$ cat src/rtl/tmds_channel_decoder.sv
// tmds_channel_decoder
//   Word aligner and decoder for one TMDS data channel. Scans the deserialized
//   10-bit words for a run of control tokens. If none turns up in time, it asks
//   the deserializer for a bit slip. Once locked, it decodes data and control
//   tokens. All outputs are registered, so there is one cycle of latency.
//
// Ports
//   clk       in   pixel clock (deserializer parallel domain)
//   Rst       in   asynchronous active-low reset
//   Raw_Data  in   10-bit deserialized word, bit 0 received first
//   Bitslip   out  one-cycle request to shift deserializer alignment by one bit
//   Aligned   out  high while locked
//   Data      out  decoded pixel byte (0 for control tokens / when unlocked)
//   VDE       out  high when Data carries a data token
//   C0, C1    out  control bits, held across data tokens
//   Err_Cnt   out  (TMDS_DEC_ERR_EN only) saturating count of bit slips plus
//                  lock losses
//
// Build option: define TMDS_DEC_ERR_EN to add the Err_Cnt port and counter.

module tmds_channel_decoder #(
  parameter int unsigned CTRL_RUN   = 32,
  parameter int unsigned SEARCH_LEN = 4096,
  parameter int unsigned SLIP_WAIT  = 8,
  parameter int unsigned LOSS_LEN   = 4096
) (
  input  logic        clk,
  input  logic        Rst,
  input  logic [9:0]  Raw_Data,
  output logic        Bitslip,
  output logic        Aligned,
  output logic [7:0]  Data,
  output logic        VDE,
  output logic        C0,
  output logic        C1
`ifdef TMDS_DEC_ERR_EN
  ,
  output logic [15:0] Err_Cnt
`endif
);

  localparam int unsigned RunW    = (CTRL_RUN   > 1) ? $clog2(CTRL_RUN)   : 1;
  localparam int unsigned SearchW = (SEARCH_LEN > 1) ? $clog2(SEARCH_LEN) : 1;
  localparam int unsigned WaitW   = (SLIP_WAIT  > 1) ? $clog2(SLIP_WAIT)  : 1;
  localparam int unsigned LossW   = (LOSS_LEN   > 1) ? $clog2(LOSS_LEN)   : 1;

  localparam logic [RunW-1:0]    RunLast    = RunW'(CTRL_RUN - 1);
  localparam logic [SearchW-1:0] SearchLast = SearchW'(SEARCH_LEN - 1);
  localparam logic [WaitW-1:0]   WaitLast   = WaitW'(SLIP_WAIT - 1);
  localparam logic [LossW-1:0]   LossLast   = LossW'(LOSS_LEN - 1);

  typedef enum logic [1:0] {StSearch, StSlip, StLocked} state_e;

  state_e             state_q;
  logic [RunW-1:0]    run_cnt_q;
  logic [SearchW-1:0] search_cnt_q;
  logic [WaitW-1:0]   wait_cnt_q;
  logic [LossW-1:0]   loss_cnt_q;
  logic               bitslip_q, aligned_q, vde_q;
  logic [1:0]         ctrl_q;
  logic [7:0]         data_q;

  logic       is_ctrl;
  logic [1:0] ctrl_val;
  logic [7:0] d, dec;
  logic       lock_hit, timeout, loss;

  // Token classification and data decode of the current input word
  always_comb begin
    is_ctrl  = 1'b1;
    ctrl_val = 2'b00;
    unique case (Raw_Data)
      10'b1101010100: ctrl_val = 2'b00;
      10'b0010101011: ctrl_val = 2'b01;
      10'b0101010100: ctrl_val = 2'b10;
      10'b1010101011: ctrl_val = 2'b11;
      default:        is_ctrl  = 1'b0;
    endcase

    d      = Raw_Data[9] ? ~Raw_Data[7:0] : Raw_Data[7:0];
    dec    = 8'h00;
    dec[0] = d[0];
    for (int i = 1; i < 8; i++) begin
      dec[i] = Raw_Data[8] ? (d[i] ^ d[i-1]) : ~(d[i] ^ d[i-1]);
    end
  end

  // The counters compare against limit-1 using the current sample. The event
  // therefore fires on the limit-th sample without needing an extra counter bit.
  always_comb begin
    lock_hit = (state_q == StSearch) && is_ctrl && (run_cnt_q == RunLast);
    timeout  = (state_q == StSearch) && !lock_hit && (search_cnt_q == SearchLast);
    loss     = (state_q == StLocked) && !is_ctrl && (loss_cnt_q == LossLast);
  end

  always_ff @(posedge clk or negedge Rst) begin
    if (!Rst) begin
      state_q      <= StSearch;
      run_cnt_q    <= '0;
      search_cnt_q <= '0;
      wait_cnt_q   <= '0;
      loss_cnt_q   <= '0;
      bitslip_q    <= 1'b0;
      aligned_q    <= 1'b0;
      vde_q        <= 1'b0;
      ctrl_q       <= 2'b00;
      data_q       <= 8'h00;
    end else begin
      bitslip_q <= 1'b0;
      unique case (state_q)
        StSearch: begin
          if (lock_hit) begin
            state_q      <= StLocked;
            aligned_q    <= 1'b1;
            run_cnt_q    <= '0;
            search_cnt_q <= '0;
            loss_cnt_q   <= '0;
            vde_q        <= 1'b0;
            data_q       <= 8'h00;
            ctrl_q       <= ctrl_val;
          end else if (timeout) begin
            state_q      <= StSlip;
            bitslip_q    <= 1'b1;
            run_cnt_q    <= '0;
            search_cnt_q <= '0;
            wait_cnt_q   <= '0;
          end else begin
            if (!is_ctrl) begin
              run_cnt_q <= '0;
            end else if (run_cnt_q != RunLast) begin
              run_cnt_q <= run_cnt_q + RunW'(1);
            end
            if (search_cnt_q != SearchLast) begin
              search_cnt_q <= search_cnt_q + SearchW'(1);
            end
          end
        end
        StSlip: begin
          if (wait_cnt_q == WaitLast) begin
            state_q    <= StSearch;
            wait_cnt_q <= '0;
          end else begin
            wait_cnt_q <= wait_cnt_q + WaitW'(1);
          end
        end
        StLocked: begin
          if (loss) begin
            state_q    <= StSearch;
            aligned_q  <= 1'b0;
            loss_cnt_q <= '0;
            vde_q      <= 1'b0;
            data_q     <= 8'h00;
            ctrl_q     <= 2'b00;
          end else if (is_ctrl) begin
            loss_cnt_q <= '0;
            vde_q      <= 1'b0;
            data_q     <= 8'h00;
            ctrl_q     <= ctrl_val;
          end else begin
            loss_cnt_q <= loss_cnt_q + LossW'(1);
            vde_q      <= 1'b1;
            data_q     <= dec;
          end
        end
        default: state_q <= StSearch;
      endcase
    end
  end

`ifdef TMDS_DEC_ERR_EN
  logic [15:0] err_cnt_q;

  // Counts in step with the Bitslip pulse and with the Aligned fall
  always_ff @(posedge clk or negedge Rst) begin
    if (!Rst) begin
      err_cnt_q <= 16'h0000;
    end else if ((timeout || loss) && (err_cnt_q != 16'hFFFF)) begin
      err_cnt_q <= err_cnt_q + 16'd1;
    end
  end

  assign Err_Cnt = err_cnt_q;
`endif

  assign Bitslip = bitslip_q;
  assign Aligned = aligned_q;
  assign Data    = data_q;
  assign VDE     = vde_q;
  assign C0      = ctrl_q[0];
  assign C1      = ctrl_q[1];

endmodule

$ cat config.mk
export PLATFORM = ihp-sg13g2
export DESIGN_NAME = tmds_channel_decoder
export DESIGN_NICKNAME = d
export VERILOG_FILES = /design/src/rtl/tmds_channel_decoder.sv
export SDC_FILE = /design/constraint.sdc
export NUM_CORES = 1
export LEC_CHECK = 0
export BUFFER_PORTS_ARGS = -buffer_cell sg13g2_buf_2
export CORE_MARGIN = 25
export CORE_UTILIZATION = 39
export DETAILED_ROUTE_END_ITERATION = 6
export HOLD_SLACK_MARGIN = 0.02
export PLACE_DENSITY = 0.67
export SLEW_MARGIN = 20
export SYNTH_ARGS = -nofsm -noshare
export SYNTH_HDL_FRONTEND = slang
export SYNTH_SLANG_ARGS = --single-unit
$ cat constraint.sdc
create_clock -name clk -period 1.4 [get_ports clk]
set_clock_uncertainty 0.1 [all_clocks]
set_input_delay 0.35 -clock clk [delete_from_list [all_inputs] [get_ports clk]]
set_output_delay 0.35 -clock clk [all_outputs]
set_load 0.02 [all_outputs]
$ cat ihp-sg13g2_excerpts/config.mk
# From ihp-sg13g2/config.mk (excerpt)
# The design's config.mk overrides what is set with ?=.
export DONT_USE_CELLS += \
sg13g2_lgcp_1 \
sg13g2_sighold \
sg13g2_slgcp_1 \
sg13g2_dfrbp_2
export CORE_MARGIN ?= 17.5
export PLACE_DENSITY ?= 0.65
export MIN_ROUTING_LAYER    ?= Metal2
export MAX_ROUTING_LAYER    ?= Metal5
$ cat ihp-sg13g2_excerpts/tech.lef
# From ihp-sg13g2/lef/sg13g2_tech.lef (excerpt)
LAYER Metal2
  TYPE ROUTING ;
  DIRECTION VERTICAL ;
  PITCH 0.48 ;
  WIDTH 0.20 ;
END Metal2
LAYER Metal3
  TYPE ROUTING ;
  DIRECTION HORIZONTAL ;
  PITCH 0.42 ;
  WIDTH 0.20 ;
END Metal3
LAYER Metal4
  TYPE ROUTING ;
  DIRECTION VERTICAL ;
  PITCH 0.48 ;
  WIDTH 0.20 ;
END Metal4
LAYER Metal5
  TYPE ROUTING ;
  DIRECTION HORIZONTAL ;
  PITCH 0.42 ;
  WIDTH 0.20 ;
END Metal5
# From ihp-sg13g2/lef/sg13g2_stdcell.lef (excerpt)
SITE CoreSite
  CLASS CORE ;
  SIZE 0.48 BY 3.78 ;
END CoreSite
$ cat ihp-sg13g2_excerpts/setRC.tcl
# From ihp-sg13g2/setRC.tcl (excerpt)
# kohm/um and pF/um, for estimates until the routed wires are extracted.
set_layer_rc -layer Metal2 -resistance 2.53519E-03 -capacitance 1.69121E-04
set_layer_rc -layer Metal3 -resistance 1.54329E-03 -capacitance 1.82832E-04
set_layer_rc -layer Metal4 -resistance 6.31424E-04 -capacitance 1.66454E-04
set_layer_rc -layer Metal5 -resistance 6.84051E-04 -capacitance 8.57431E-05
set_wire_rc -signal -resistance 2.07259E-03 -capacitance 1.73072E-04
set_wire_rc -clock -resistance 2.48603E-03 -capacitance 1.44812E-04
$ cat ihp-sg13g2_excerpts/cells.lib
/* Parts of the Liberty data used for synthesis and timing (excerpt, values as in the source). It
   holds, for a selection of cell families, the type with the most instances after synthesis of the
   first run. Some cells of the worst setup path after layout of the first run are included. Delay
   tables are given for some arcs of that path, cut to the rows and columns near its slews and
   loads. Other cells, attributes and tables are omitted. */
/* ihp-sg13g2/lib/sg13g2_stdcell_typ_1p20V_25C.lib */
library (sg13g2_stdcell_typ_1p20V_25C) {
  delay_model : table_lookup;
  capacitive_load_unit (1,pf);
  leakage_power_unit : "1pW";
  time_unit : "1ns";
  voltage_unit : "1V";
  input_threshold_pct_fall : 50;
  input_threshold_pct_rise : 50;
  nom_temperature : 25;
  nom_voltage : 1.2;
  output_threshold_pct_fall : 50;
  output_threshold_pct_rise : 50;
  slew_lower_threshold_pct_fall : 20;
  slew_lower_threshold_pct_rise : 20;
  slew_upper_threshold_pct_fall : 80;
  slew_upper_threshold_pct_rise : 80;
  operating_conditions (sg13g2_stdcell_typ_1p20V_25C) {
    process : 1;
    temperature : 25;
    voltage : 1.2;
  }
  lu_table_template (TIMING_DELAY_7x7ds1) {
    variable_1 : input_net_transition;
    variable_2 : total_output_net_capacitance;
  }
  cell (sg13g2_buf_4) {
    area : 14.5152;
    pin (X) {
      direction : "output";
      function : "A";
      timing () {
        related_pin : "A";
        timing_sense : positive_unate;
        timing_type : combinational;
        cell_fall (TIMING_DELAY_7x7ds1) {
          index_1 ("0.0966, 0.174");
          index_2 ("0.001, 0.0936");
          values ( \
            "0.0998451, 0.165055", \
            "0.124525, 0.191821" \
          );
        }
      }
    }
    pin (A) {
      direction : "input";
      capacitance : 0.00370215;
      rise_capacitance : 0.0038592;
      fall_capacitance : 0.00354511;
    }
  }
  cell (sg13g2_dfrbpq_1) {
    area : 48.9888;
    cell_leakage_power : 510.516;
    pin (Q) {
      direction : "output";
      function : "IQ";
      timing () {
        related_pin : "CLK";
        timing_sense : non_unate;
        timing_type : rising_edge;
        cell_rise (TIMING_DELAY_7x7ds1) {
          index_1 ("0.0186, 0.0966");
          index_2 ("0.001, 0.0234");
          values ( \
            "0.156312, 0.221556", \
            "0.193883, 0.259702" \
          );
        }
      }
    }
    pin (CLK) {
      direction : "input";
      capacitance : 0.00276968;
      rise_capacitance : 0.00296935;
      fall_capacitance : 0.00253673;
    }
    pin (D) {
      direction : "input";
      capacitance : 0.00141962;
      rise_capacitance : 0.00140953;
      fall_capacitance : 0.00142972;
    }
    pin (RESET_B) {
      direction : "input";
      capacitance : 0.00508666;
      rise_capacitance : 0.00509659;
      fall_capacitance : 0.00507838;
    }
    ff (IQ,IQN) {
      clear : "RESET_B'";
      clocked_on : "CLK";
      next_state : "D";
    }
  }
  cell (sg13g2_nand2_1) {
    area : 7.2576;
    cell_leakage_power : 81.2456;
    pin (Y) {
      direction : "output";
      function : "!(A*B)";
    }
    pin (A) {
      direction : "input";
      capacitance : 0.00288593;
      rise_capacitance : 0.00292764;
      fall_capacitance : 0.00284422;
    }
    pin (B) {
      direction : "input";
      capacitance : 0.00297812;
      rise_capacitance : 0.00309603;
      fall_capacitance : 0.0028602;
    }
  }
  cell (sg13g2_nand4_1) {
    area : 10.8864;
    pin (Y) {
      direction : "output";
      function : "!(A*B*C*D)";
      timing () {
        related_pin : "C";
        timing_sense : negative_unate;
        timing_type : combinational;
        cell_fall (TIMING_DELAY_7x7ds1) {
          index_1 ("0.0186, 0.0966");
          index_2 ("0.001, 0.0234");
          values ( \
            "0.0791897, 0.257114", \
            "0.10484, 0.287102" \
          );
        }
      }
    }
    pin (A) {
      direction : "input";
      capacitance : 0.00287103;
      rise_capacitance : 0.00290247;
      fall_capacitance : 0.00283958;
    }
    pin (B) {
      direction : "input";
      capacitance : 0.00301034;
      rise_capacitance : 0.00310698;
      fall_capacitance : 0.00291369;
    }
    pin (C) {
      direction : "input";
      capacitance : 0.00302907;
      rise_capacitance : 0.00313842;
      fall_capacitance : 0.00291972;
    }
    pin (D) {
      direction : "input";
      capacitance : 0.00299934;
      rise_capacitance : 0.00312127;
      fall_capacitance : 0.00287742;
    }
  }
  cell (sg13g2_nor2_1) {
    area : 7.2576;
    cell_leakage_power : 82.9235;
    pin (Y) {
      direction : "output";
      function : "!(A+B)";
    }
    pin (A) {
      direction : "input";
      capacitance : 0.00304068;
      rise_capacitance : 0.00301218;
      fall_capacitance : 0.00306918;
    }
    pin (B) {
      direction : "input";
      capacitance : 0.00291906;
      rise_capacitance : 0.00299277;
      fall_capacitance : 0.00284534;
    }
  }
  cell (sg13g2_nor3_2) {
    area : 16.3296;
    pin (Y) {
      direction : "output";
      function : "!(A+B+C)";
      timing () {
        related_pin : "B";
        timing_sense : negative_unate;
        timing_type : combinational;
        cell_rise (TIMING_DELAY_7x7ds1) {
          index_1 ("0.0966, 0.174");
          index_2 ("0.001, 0.0468");
          values ( \
            "0.0892436, 0.298488", \
            "0.103805, 0.324675" \
          );
        }
      }
    }
    pin (A) {
      direction : "input";
      capacitance : 0.00575969;
      rise_capacitance : 0.00569391;
      fall_capacitance : 0.00582547;
    }
    pin (B) {
      direction : "input";
      capacitance : 0.0057518;
      rise_capacitance : 0.00575015;
      fall_capacitance : 0.00575344;
    }
    pin (C) {
      direction : "input";
      capacitance : 0.00557185;
      rise_capacitance : 0.00574315;
      fall_capacitance : 0.00540054;
    }
  }
  cell (sg13g2_nor4_2) {
    area : 21.7728;
    pin (Y) {
      direction : "output";
      function : "!(A+B+C+D)";
      timing () {
        related_pin : "D";
        timing_sense : negative_unate;
        timing_type : combinational;
        cell_rise (TIMING_DELAY_7x7ds1) {
          index_1 ("0.0186, 0.0966");
          index_2 ("0.001, 0.0468");
          values ( \
            "0.0622659, 0.339914", \
            "0.0865372, 0.365531" \
          );
        }
      }
    }
    pin (A) {
      direction : "input";
      capacitance : 0.00575888;
      rise_capacitance : 0.00569235;
      fall_capacitance : 0.0058254;
    }
    pin (B) {
      direction : "input";
      capacitance : 0.00571716;
      rise_capacitance : 0.00569981;
      fall_capacitance : 0.0057345;
    }
    pin (C) {
      direction : "input";
      capacitance : 0.00567206;
      rise_capacitance : 0.00570015;
      fall_capacitance : 0.00564397;
    }
    pin (D) {
      direction : "input";
      capacitance : 0.00553397;
      rise_capacitance : 0.00571868;
      fall_capacitance : 0.00534926;
    }
  }
  cell (sg13g2_o21ai_1) {
    area : 9.072;
    cell_leakage_power : 126.64;
    pin (Y) {
      direction : "output";
      function : "!((A1+A2)*B1)";
      timing () {
        related_pin : "A1";
        timing_sense : negative_unate;
        timing_type : combinational;
        cell_fall (TIMING_DELAY_7x7ds1) {
          index_1 ("0.174, 0.3294, 0.6408");
          index_2 ("0.001, 0.0234, 0.039");
          values ( \
            "0.089886, 0.206298, 0.274053", \
            "0.11147, 0.254549, 0.329951", \
            "0.137592, 0.328458, 0.419869" \
          );
        }
      }
    }
    pin (A1) {
      direction : "input";
      capacitance : 0.00337155;
      rise_capacitance : 0.00346418;
      fall_capacitance : 0.00327892;
    }
    pin (A2) {
      direction : "input";
      capacitance : 0.0033406;
      rise_capacitance : 0.00352754;
      fall_capacitance : 0.00315366;
    }
    pin (B1) {
      direction : "input";
      capacitance : 0.00320963;
      rise_capacitance : 0.00329962;
      fall_capacitance : 0.00311964;
    }
  }
  cell (sg13g2_xnor2_1) {
    area : 14.5152;
    cell_leakage_power : 194.767;
    pin (Y) {
      direction : "output";
      function : "!(A^B)";
    }
    pin (A) {
      direction : "input";
      capacitance : 0.00562179;
      rise_capacitance : 0.00565498;
      fall_capacitance : 0.0055886;
    }
    pin (B) {
      direction : "input";
      capacitance : 0.00508831;
      rise_capacitance : 0.00510961;
      fall_capacitance : 0.00506701;
    }
  }
}
## Use of the excerpt's cells after synthesis of the first run

Cells by type:

| cell type | count | total area (um^2) |
|---|---|---|
| dfrbpq_1 | 47 | 2302.5 |
| o21ai_1 | 25 | 226.8 |
| nor2_1 | 25 | 181.4 |
| nand2_1 | 24 | 174.2 |
| xnor2_1 | 20 | 290.3 |
| nand4_1 | 13 | 141.5 |
| nor3_2 | 2 | 32.7 |
| buf_4 | 2 | 29.0 |
| nor4_2 | 1 | 21.8 |
| types not in the excerpt (22) | 113 | 1146.5 |
| total | 272 | 4546.7 |

## Worst setup path after layout of the first run, arc by arc

With extracted wires. A load is pins plus wire; the timer also models wire resistance, so a delay can differ from the table's value at that load.

| launch | value |
|---|---|
| path type | reg-to-reg |
| launch clock arrival | 0.2284 ns |

Arcs:

| cell type | arc | edge in and out | wire delay to the input (ns) | input transition (ns) | load capacitance (pF) | cell delay (ns) | output arrival (ns) |
|---|---|---|---|---|---|---|---|
| dfrbpq_1 | CLK to Q | rise to rise | 0.0000 | 0.0426 | 0.0145 | 0.2071 | 0.4356 |
| nand4_1 | C to Y | rise to fall | 0.0001 | 0.0671 | 0.0061 | 0.1361 | 0.5718 |
| buf_4 | A to X | fall to fall | 0.0000 | 0.1076 | 0.0194 | 0.1163 | 0.6881 |
| nor4_2 | D to Y | fall to rise | 0.0004 | 0.0318 | 0.0120 | 0.1331 | 0.8216 |
| nand3_1 | B to Y | rise to fall | 0.0001 | 0.1643 | 0.0131 | 0.1786 | 1.0003 |
| nor3_2 | B to Y | fall to rise | 0.0002 | 0.1402 | 0.0254 | 0.2120 | 1.2126 |
| o21ai_1 | A1 to Y | rise to fall | 0.0004 | 0.1938 | 0.0061 | 0.1198 | 1.3328 |

| at the end point | value |
|---|---|
| data arrival time | 1.3328 ns |
| required time | 1.4056 ns |
| slack | 0.0728 ns |

==> flow_summary.toml, run 1 <==
[layout]
num-nets-final = 357
final_common_cell = "dfrbpq_1"
instances_no_fill = 344
fin_util_pct = 46.0
final_cell_mix = "dfrbpq_1 (47), buf_1 (33), buf_2 (31)"
final_area_um2 = 5230
fill_cells = 681
area_delta_synth_final_pct = 15.0
num_antenna_cells = 0
drive_gt1_share_pct = 15.1

[synth]
netlist_instances = 272
synth_compound_area_share_pct = 12.5
synth_seq_cells = 47
synth-simple-area-share_pct = 24.2
synth_cell_types = 31
syn-cell-area_um2 = 4550
yosys_warnings = 1
ys.flop_type = "dfrbpq_1"
synth_xor_area_share_pct = 8.30
yosysSeqAreaShare_pct = 50.6
syn_avg_cell_area_um2 = 16.7
syn_nets = 284
synth_comb_area_leader = "simple AND/OR/NAND/NOR gates"
synth.mux.area_fraction_pct = 0.798

[clock_network]
clockRootBuffer = "buf_4"
cts_setup_buffers = 0
cts_tree = "built"
cts_made_buffers = 9
htreeDepth = 3
clk_pin_slew_ns = 0.05
cts_hold_buf = 0
post_cts_resized = 0
clock_path_buffers = 2
clock_latency_ns = 0.23
cts.sinks = 47

[routing]
drt-initial-drc-count = 142
route.vias.total = 2114
postRouteAntennaNets = 0
drtPass1Iterations = 4
vias_per_cell = 6.15
wl_per_cell_um = 23.4
drc = 0
wl_um = 8040

[timing]
drv_fanout = 0
fin_hold_ws_ns = 0.197
fin_setup_tns_ns = 0
slew_viol_final = 0
rsz0062_at_grt = "no"
min_period_ns = 1.33
hold_viol = 0
worst_slew_pin_slew_ns = 0.244
relSlewSlack_pct = 90.3
fin_crit_sh_pct = 94.8
fmax_mhz = 753
final-setup-viol-count = 0

[worst_setup_path]
start_kind = "flop"
critPathKind = "reg -> reg"
r2r_setup_slack_ns = 0.07
startpoint = "search_cnt_q[4]$_DFFE_PN0P_"
cp.required_ns = 1.41
end_kind = "flop"
r2r_end = "wait_cnt_q[1]$_DFFE_PN0P_"
cp.arrival_ns = 1.33
r2r_start = "search_cnt_q[4]$_DFFE_PN0P_"
cp_max_fo = 5
reg2reg_depth = 6

[run_status]
status = "complete, no violations"

[floorplanning]
n_tap_cell = 0
rows = 28
die_h_um = 158
pin_count = 25
die_area_um2 = 25000
die_w_um = 158
start_util_pct = 40.0
core-area_um2 = 11400

[placed_design]
routabilityCongestion = 0.498
io_buffers = 24
dpl_cell_area_um2 = 5060
dp_hpwl_um = 6270
dp_cells = 331

[hold_path]
min_delay_worst_endpoint = "run_cnt_q[4]$_DFFE_PN0P_"
hold_path_depth = 2
min-delay-start = "run_cnt_q[4]$_DFFE_PN0P_"
hp-class = "reg -> reg"

[global_routing]
antenna_found_initial = 0
grt_max_degree = 9
grt_usage_pct = 4.74
grt_pass1_wl_um = 13300
overflow = 0
grt_pass1_vias = 2163

[power]
p_per_area_nw_per_um2 = 524
leakagePower_nw = 406
ir_worst_vdd_v = 0.00359

[job]
cap_violations = 0
## cells by family after synthesis
group | after synthesis
xor gates and xnor gates | 26
and+or+nand+nor | 119
muxes | 2
DFF | 47
AOI/OAI and AO/OA | 55
buffers and inverters | 23
## through the flow
step / power (W) / setup slack, ns
detailed placement: 0.00223 / -0.0381
finish: 0.00274 / 0.0728
floorplan: 0.00214 / 0.0488
global route: 0.00285 / 0.000714
global placement: 0.00221 / -0.0106
CTS: 0.00275 / 0.0417
## Yosys cell counts, types with 2 or more instances
cell type	count	share of area, %
nor3_1	8	1.6
nor3_2	2	0.72
xnor2_1	20	6.4
or2_1	3	0.60
and2_1	4	0.80
nor2_1	25	4.0
and4_1	6	1.9
a22oi_1	5	1.2
buf_2	3	0.60
nand3_1	15	3.0
nand4_1	13	3.1
or3_1	2	0.56
buf_4	2	0.64
and3_1	2	0.56
a21o_1	14	3.9
mux2_1	2	0.80
nand2b_1	3	0.60
o21ai_1	25	5.0
buf_1	4	0.64
xor2_1	6	1.9
nand3b_1	2	0.56
nor2b_1	7	1.4
inv_1	14	1.7
a21oi_1	9	1.8
dfrbpq_1	47	51
nand2_1	24	3.8
## report_power, final
group | internal [W] | switching, W
clock | 0.000238 | 0.000290
sequential | 0.00193 | 0.0000486
combinational | 0.000114 | 0.000123
## area by class of cell
class                           instances  area [um2]  share of cell area [%]
Sequential cell                        47        2300                    44.0
Multi-Input combinational cell        202        2080                    39.8
Timing Repair Buffer                   71         631                    12.1
Clock buffer                            9         131                    2.50
Inverter                               14        76.2                    1.46
Clock inverter                          1        5.44                   0.104
## routing by layer
layer	vias up	GRT usage (%)	wire (um)
Metal4	0	0	128
Metal3	26	7.09	3360
Metal5	-	0	0
Metal2	958	12.5	4560
Metal1	1130	-	-
## registers in the layout (all words and copies together) (netlist names)
register,flops
Aligned,1
Bitslip,1
Data,8
VDE,1
ctrl_q,2
loss_cnt_q,12
run_cnt_q,5
search_cnt_q,12
state_q,2
wait_cnt_q,3
## worst max-delay path by stage
stage,to,slack [ns],cells after the start
floorplan,search_cnt_q[10]$_DFFE_PN0P_,0.05,6
global placement,ctrl_q[1]$_DFFE_PN0P_,-0.01,7
detailed placement,ctrl_q[1]$_DFFE_PN0P_,-0.04,7
CTS,wait_cnt_q[2]$_DFFE_PN0P_,0.04,5
global route,wait_cnt_q[1]$_DFFE_PN0P_,0.0007,6
finish,wait_cnt_q[1]$_DFFE_PN0P_,0.07,6
## worst max-delay path, stage by stage (launching register included)
cell,delay (ns)
dfrbpq_1,0.21
nand4_1,0.14
buf_4,0.12
nor4_2,0.13
nand3_1,0.18
nor3_2,0.21
o21ai_1,0.12
Note: power is estimated with default switching activity, not from simulation.
==> run 2, diff against run 1 <==
--- a/config.mk
+++ b/config.mk
@@ -5,12 +5,14 @@
 export SDC_FILE = /design/constraint.sdc
 export NUM_CORES = 1
 export LEC_CHECK = 0
+export ABC_AREA = 1
 export BUFFER_PORTS_ARGS = -buffer_cell sg13g2_buf_2
 export CORE_MARGIN = 25
-export CORE_UTILIZATION = 39
+export CORE_UTILIZATION = 52
+export CTS_CLUSTER_DIAMETER = 50
 export DETAILED_ROUTE_END_ITERATION = 6
 export HOLD_SLACK_MARGIN = 0.02
-export PLACE_DENSITY = 0.67
+export PLACE_DENSITY = 0.84
 export SLEW_MARGIN = 20
 export SYNTH_ARGS = -nofsm -noshare
 export SYNTH_HDL_FRONTEND = slang
==> flow_summary.toml, run 2 <==
[run_status]
status = "finished with violations"
failed_checks = "setup timing"

[timing]
drv_fanout = 0
fin_setup_tns_ns = -0.114
slew_viol_final = 0
fin_crit_sh_pct = 104
hold_viol = 0
worst_slew_pin_slew_ns = 0.203
setup_ws_ns = -0.0560
min_period_ns = 1.46
relSlewSlack_pct = 91.9
final-setup-viol-count = 6
fmax_mhz = 687
rsz0062_at_grt = "yes"

[synth]
synth_commonest_cells = "dfrbpq_1 (47), nand2_1 (46), inv_1 (38), nor2_1 (24)"
synth_compound_area_share_pct = 11.9
syn-cell-area_um2 = 4250
ys_top_cells_by_area = "dfrbpq_1 (54%), nand2_1 (7.8%), a21oi_1 (4.9%), o21ai_1 (4.9%), inv_1 (4.9%)"
yosys_warnings = 1
synth_seq_cells = 47
yosysSeqAreaShare_pct = 54.1
syn_nets = 285
synth.mux.area_fraction_pct = 0
yosysMostFrequentCell = "dfrbpq_1"
post-synth-top-area-cell = "dfrbpq_1"
synth_cell_types = 23
synth_xor_area_share_pct = 4.09
netlist_instances = 273
synth-simple-area-share_pct = 23.8
synth_comb_area_leader = "simple AND/OR/NAND/NOR gates"
ys.flop_type = "dfrbpq_1"
syn_avg_cell_area_um2 = 15.6
synth_top_cell_area_share_pct = 54.1

[job]
cap_violations = 0

[layout]
num_antenna_cells = 0
area_delta_synth_final_pct = 24.1
final_common_cell = "buf_1"
drive_gt1_share_pct = 23.6
fill_cells = 375
instances_no_fill = 373
fin_util_pct = 67.7
final_cell_mix = "buf_1 (58), dfrbpq_1 (43), inv_1 (34)"
final_area_um2 = 5280
num-nets-final = 380

[floorplanning]
pin_count = 25
die_area_um2 = 19700
core-area_um2 = 7800
die_h_um = 140
rows = 23
start_util_pct = 54.5
n_tap_cell = 0
die_w_um = 140

[worst_setup_path]
cp.required_ns = 1.41
cp_max_fo = 4
cp.arrival_ns = 1.47
critPathMaxStageDelay_ns = 0.19
worstPathCellList = "nand3_1, nor3_2, nand4_1, nor3_2, nand2_2, buf_1, inv_2, nand2_2, a21oi_2, buf_1, a21oi_1"
end_kind = "flop"
r2r_start = "loss_cnt_q[2]$_DFFE_PN0P_"
critPathKind = "reg -> reg"
slowest_stage = "dfrbpq_1"
r2r_setup_slack_ns = -0.06
r2r_end = "VDE$_DFFE_PN0P_"
start_kind = "flop"
reg2reg_depth = 11

[clock_network]
cts_hold_buf = 0
clk_pin_slew_ns = 0.05
clock_path_buffers = 2
clockRootBuffer = "buf_4"
htreeDepth = 3
clock_latency_ns = 0.23
cts_tree = "built"
cts_made_buffers = 9
cts.sinks = 47

[placed_design]
io_buffers = 24
dpl_cell_area_um2 = 4900
dp_hpwl_um = 5930
routabilityCongestion = 0.469
pre_cts_ws_ns = -0.162
dp_cells = 344

[routing]
metal4RoutedLength_um = 376
route.vias.total = 2172
drt-initial-drc-count = 144
drtPass1Iterations = 4
wl_um = 8060
metal3_length_um = 3130
drc = 0
postRouteAntennaNets = 0
vias_per_cell = 5.82
wl_metal2_um = 4550
wl_per_cell_um = 21.6

[global_routing]
grt_max_degree = 9
grt_usage_pct = 5.60
overflow = 0
grt_pass1_vias = 2147
grt_pass1_wl_um = 12500
antenna_found_initial = 0

[hold_path]
min_delay_worst_endpoint = "loss_cnt_q[2]$_DFFE_PN0P_"
min-delay-start = "loss_cnt_q[2]$_DFFE_PN0P_"
hp-class = "reg -> reg"
hold_path_depth = 2

[power]
pwr-share-comb_pct = 8.0
leakagePower_nw = 191
p_sw_w = 0.000420
p_per_area_nw_per_um2 = 492
pwr-share-clk_pct = 22.6
ir_worst_vdd_v = 0.00289
switching_share_pct = 16.2
intPower_w = 0.00218
p_seq_share_pct = 69.4
## run 2: cell families (layout without fill, tap and decap cells)
logic type / after synthesis / count (layout)
AND/OR/NAND/NOR: 118 / 118
XOR/XNOR: 12 / 12
AO/OA/AOI/OAI: 52 / 52
flip-flops: 47 / 47
buffers and inverters: 44 / 144
## run 2: metrics by stage
stage / total power (W) / hold slack, ns
2_1_floorplan: 0.00194 / 0.162
3_3_place_gp: 0.00201 / 0.172
3_5_place_dp: 0.00202 / 0.177
4_1_cts: 0.00261 / 0.190
5_1_grt: 0.00269 / 0.205
6_report: 0.00260 / 0.189
## run 2: repair_timing
action,CTS,global route
cloned,0,0
setup buffers,1,12
setup endpoints to repair,2,33
gates resized for setup,4,27
pin swaps,1,6
## run 2: worst max path at each step
stage	startpoint	end	slack (ns)	depth (start not counted)
5_1_grt	loss_cnt_q[2]$_DFFE_PN0P_	state_q[0]$_DFFE_PN0P_	-0.18	9
3_3_place_gp	Raw_Data[0]	loss_cnt_q[4]$_DFFE_PN0P_	-0.14	11
3_5_place_dp	Raw_Data[1]	Data[0]$_DFFE_PN0P_	-0.16	10
4_1_cts	search_cnt_q[1]$_DFFE_PN0P_	state_q[0]$_DFFE_PN0P_	0.01	9
6_report	loss_cnt_q[2]$_DFFE_PN0P_	VDE$_DFFE_PN0P_	-0.06	11
2_1_floorplan	Raw_Data[1]	loss_cnt_q[1]$_DFFE_PN0P_	0.001	9
## run 2: worst max-delay path: cells and delay by family, from the launching register on
family | cells | cell delay, ns
compound gates | 2 | 0.15
buf+inv | 3 | 0.24
flops | 1 | 0.19
simple gates | 6 | 0.63
## run 2: metal layers
metal	track usage, %	share of wire, %	up-vias
Metal1	-	-	1137
Metal3	8.01	39	58
Metal4	0.0942	4.7	0
Metal5	0	0	-
Metal2	15.2	56	977
## run 2: area by class of cell
| type | count | area [um2] | area share [%] |
|---|---|---|---|
| Clock buffer | 15 | 174 | 3.30 |
| Clock inverter | 1 | 5.44 | 0.103 |
| Inverter | 39 | 227 | 4.29 |
| Multi-Input combinational cell | 182 | 1780 | 33.8 |
| Sequential cell | 47 | 2310 | 43.7 |
| Timing Repair Buffer | 89 | 782 | 14.8 |
## run 2: power by group through the flow
stage	Clock (W)	Sequential, W	Combinational, W
global route	0.000657	0.00180	0.000231
detailed placement	0	0.00182	0.000199
finish	0.000587	0.00181	0.000208
global placement	0	0.00182	0.000190
floorplan	0	0.00182	0.000114
CTS	0.000601	0.00180	0.000201
==> run 3, diff against run 2 <==
--- a/config.mk
+++ b/config.mk
@@ -7,7 +7,8 @@
 export LEC_CHECK = 0
 export ABC_AREA = 1
 export BUFFER_PORTS_ARGS = -buffer_cell sg13g2_buf_2
-export CORE_MARGIN = 25
+export CORE_ASPECT_RATIO = 0.8
+export CORE_MARGIN = 20
 export CORE_UTILIZATION = 52
 export CTS_CLUSTER_DIAMETER = 50
 export DETAILED_ROUTE_END_ITERATION = 6
==> flow_summary.toml, run 3 (same netlist as run 2, synthesis figures left out) <==
[run_status]
status = "finished with violations"
failed_checks = "setup timing"

[worst_setup_path]
start_kind = "flop"
reg2reg_depth = 9
critPathMaxStageDelay_ns = 0.20
cp.required_ns = 1.41
cp.arrival_ns = 1.42
cp_max_fo = 3
worstPathCellList = "nand2_2, nor3_2, nand4_1, nor3_2, nand4_1, nor2_2, nor2_2, nand2_2, o21ai_1"
r2r_setup_slack_ns = -0.009
critPathKind = "reg -> reg"
end_kind = "flop"
slowest_stage = "dfrbpq_2"

[timing]
final-setup-viol-count = 3
fmax_mhz = 710
worst_slew_pin_slew_ns = 0.310
min_period_ns = 1.41
hold_viol = 0
drv_fanout = 0
setup_ws_ns = -0.00928
relSlewSlack_pct = 87.7
fin_crit_sh_pct = 101
rsz0062_at_grt = "yes"
slew_viol_final = 0

[global_routing]
grt_pass1_vias = 2205
overflow = 0
grt_pass1_wl_um = 13000
grt_max_degree = 9
grt_usage_pct = 6.83
antenna_found_initial = 0

[layout]
final_cell_mix = "buf_1 (69), dfrbpq_1 (41), inv_1 (38)"
num-nets-final = 391
final_common_cell = "buf_1"
num_antenna_cells = 0
area_delta_synth_final_pct = 26.4
fin_util_pct = 70.6
drive_gt1_share_pct = 23.7

[floorplanning]
rows = 20
die_w_um = 141
core-area_um2 = 7620
pin_count = 25
die_h_um = 121
n_tap_cell = 0
start_util_pct = 55.8
die_area_um2 = 17100

[routing]
route.vias.total = 2216
wl_per_cell_um = 20.7
postRouteAntennaNets = 0
drtPass1Iterations = 4
wl_um = 7940
drt-initial-drc-count = 123
drc = 0
vias_per_cell = 5.77

[power]
p_per_area_nw_per_um2 = 487
leakagePower_nw = 172
ir_worst_vdd_v = 0.00520

[hold_path]
hold_path_depth = 2
hp-class = "reg -> reg"

[clock_network]
cts_made_buffers = 9
clock_path_buffers = 2
cts_tree = "built"
clock_latency_ns = 0.24
cts_hold_buf = 0
clk_pin_slew_ns = 0.05
clockRootBuffer = "buf_4"
htreeDepth = 3
cts.sinks = 47

[placed_design]
routabilityCongestion = 0.508
dp_hpwl_um = 6100
pre_cts_ws_ns = -0.209
io_buffers = 24

[job]
cap_violations = 0
## run 3: changes by cell type in the layout (fill, tap and decap cells not counted), sizes merged
cell / change
buf: +11
## run 3: what timing repair did
item	4_1_cts	5_1_grt
setup buffers	11	6
pin swaps	10	18
cloned	0	0
gates resized for setup	7	28
endpoints found under the hold margin	0	0
setup endpoints to repair	12	39
## run 3: worst paths after layout
check	start	to
worst max-delay path	search_cnt_q[0]$_DFFE_PN0P_	wait_cnt_q[1]$_DFFE_PN0P_
max in group asynchronous	Rst	loss_cnt_q[1]$_DFFE_PN0P_
min in group asynchronous	Rst	search_cnt_q[0]$_DFFE_PN0P_
worst max register to register	search_cnt_q[0]$_DFFE_PN0P_	wait_cnt_q[1]$_DFFE_PN0P_
worst min-delay path	Aligned$_DFFE_PN0P_	Aligned$_DFFE_PN0P_
worst min register to register	Aligned$_DFFE_PN0P_	Aligned$_DFFE_PN0P_
## run 3: layer usage
metal	vias up	global-route usage, %	wire, um
Metal1	1162	-	-
Metal2	980	17.8	4260
Metal3	74	10.5	3310
Metal4	0	0	373
Metal5	-	0	0
## run 3: critical path, delay by kind of cell (launching register included)
kind               cells  cell delay (ns)
DFF                    1             0.20
and+or+nand+nor        8             0.96
AOI/OAI and AO/OA      1             0.04
## run 3: through the flow
stage	hold WS, ns	instances	cell area (um2)	setup TNS, ns	total power, W
finish	0.190	384	5380	-0.0215	0.00262
global route	0.213	384	5380	-1.45	0.00271
CTS	0.193	378	5190	-0.0531	0.00263
detailed placement	0.181	351	4910	-5.22	0.00202
global placement	0.176	351	4910	-3.22	0.00201
floorplan	0.162	273	4290	0	0.00194
## run 3: final cells by class
type	instances	area, um2
sequential	47	2310
fill	366	2240
multi-input combinational	182	1840
timing repair buffer	100	827
inverter	39	220
clock buffer	15	174
clock inverter	1	5.44
## run 3: power breakdown
part / internal, W / total (W) / switching, W
sequential: 0.00180 / 0.00180 / 0.00000747
clock: 0.000286 / 0.000583 / 0.000297
combinational: 0.000108 / 0.000232 / 0.000125
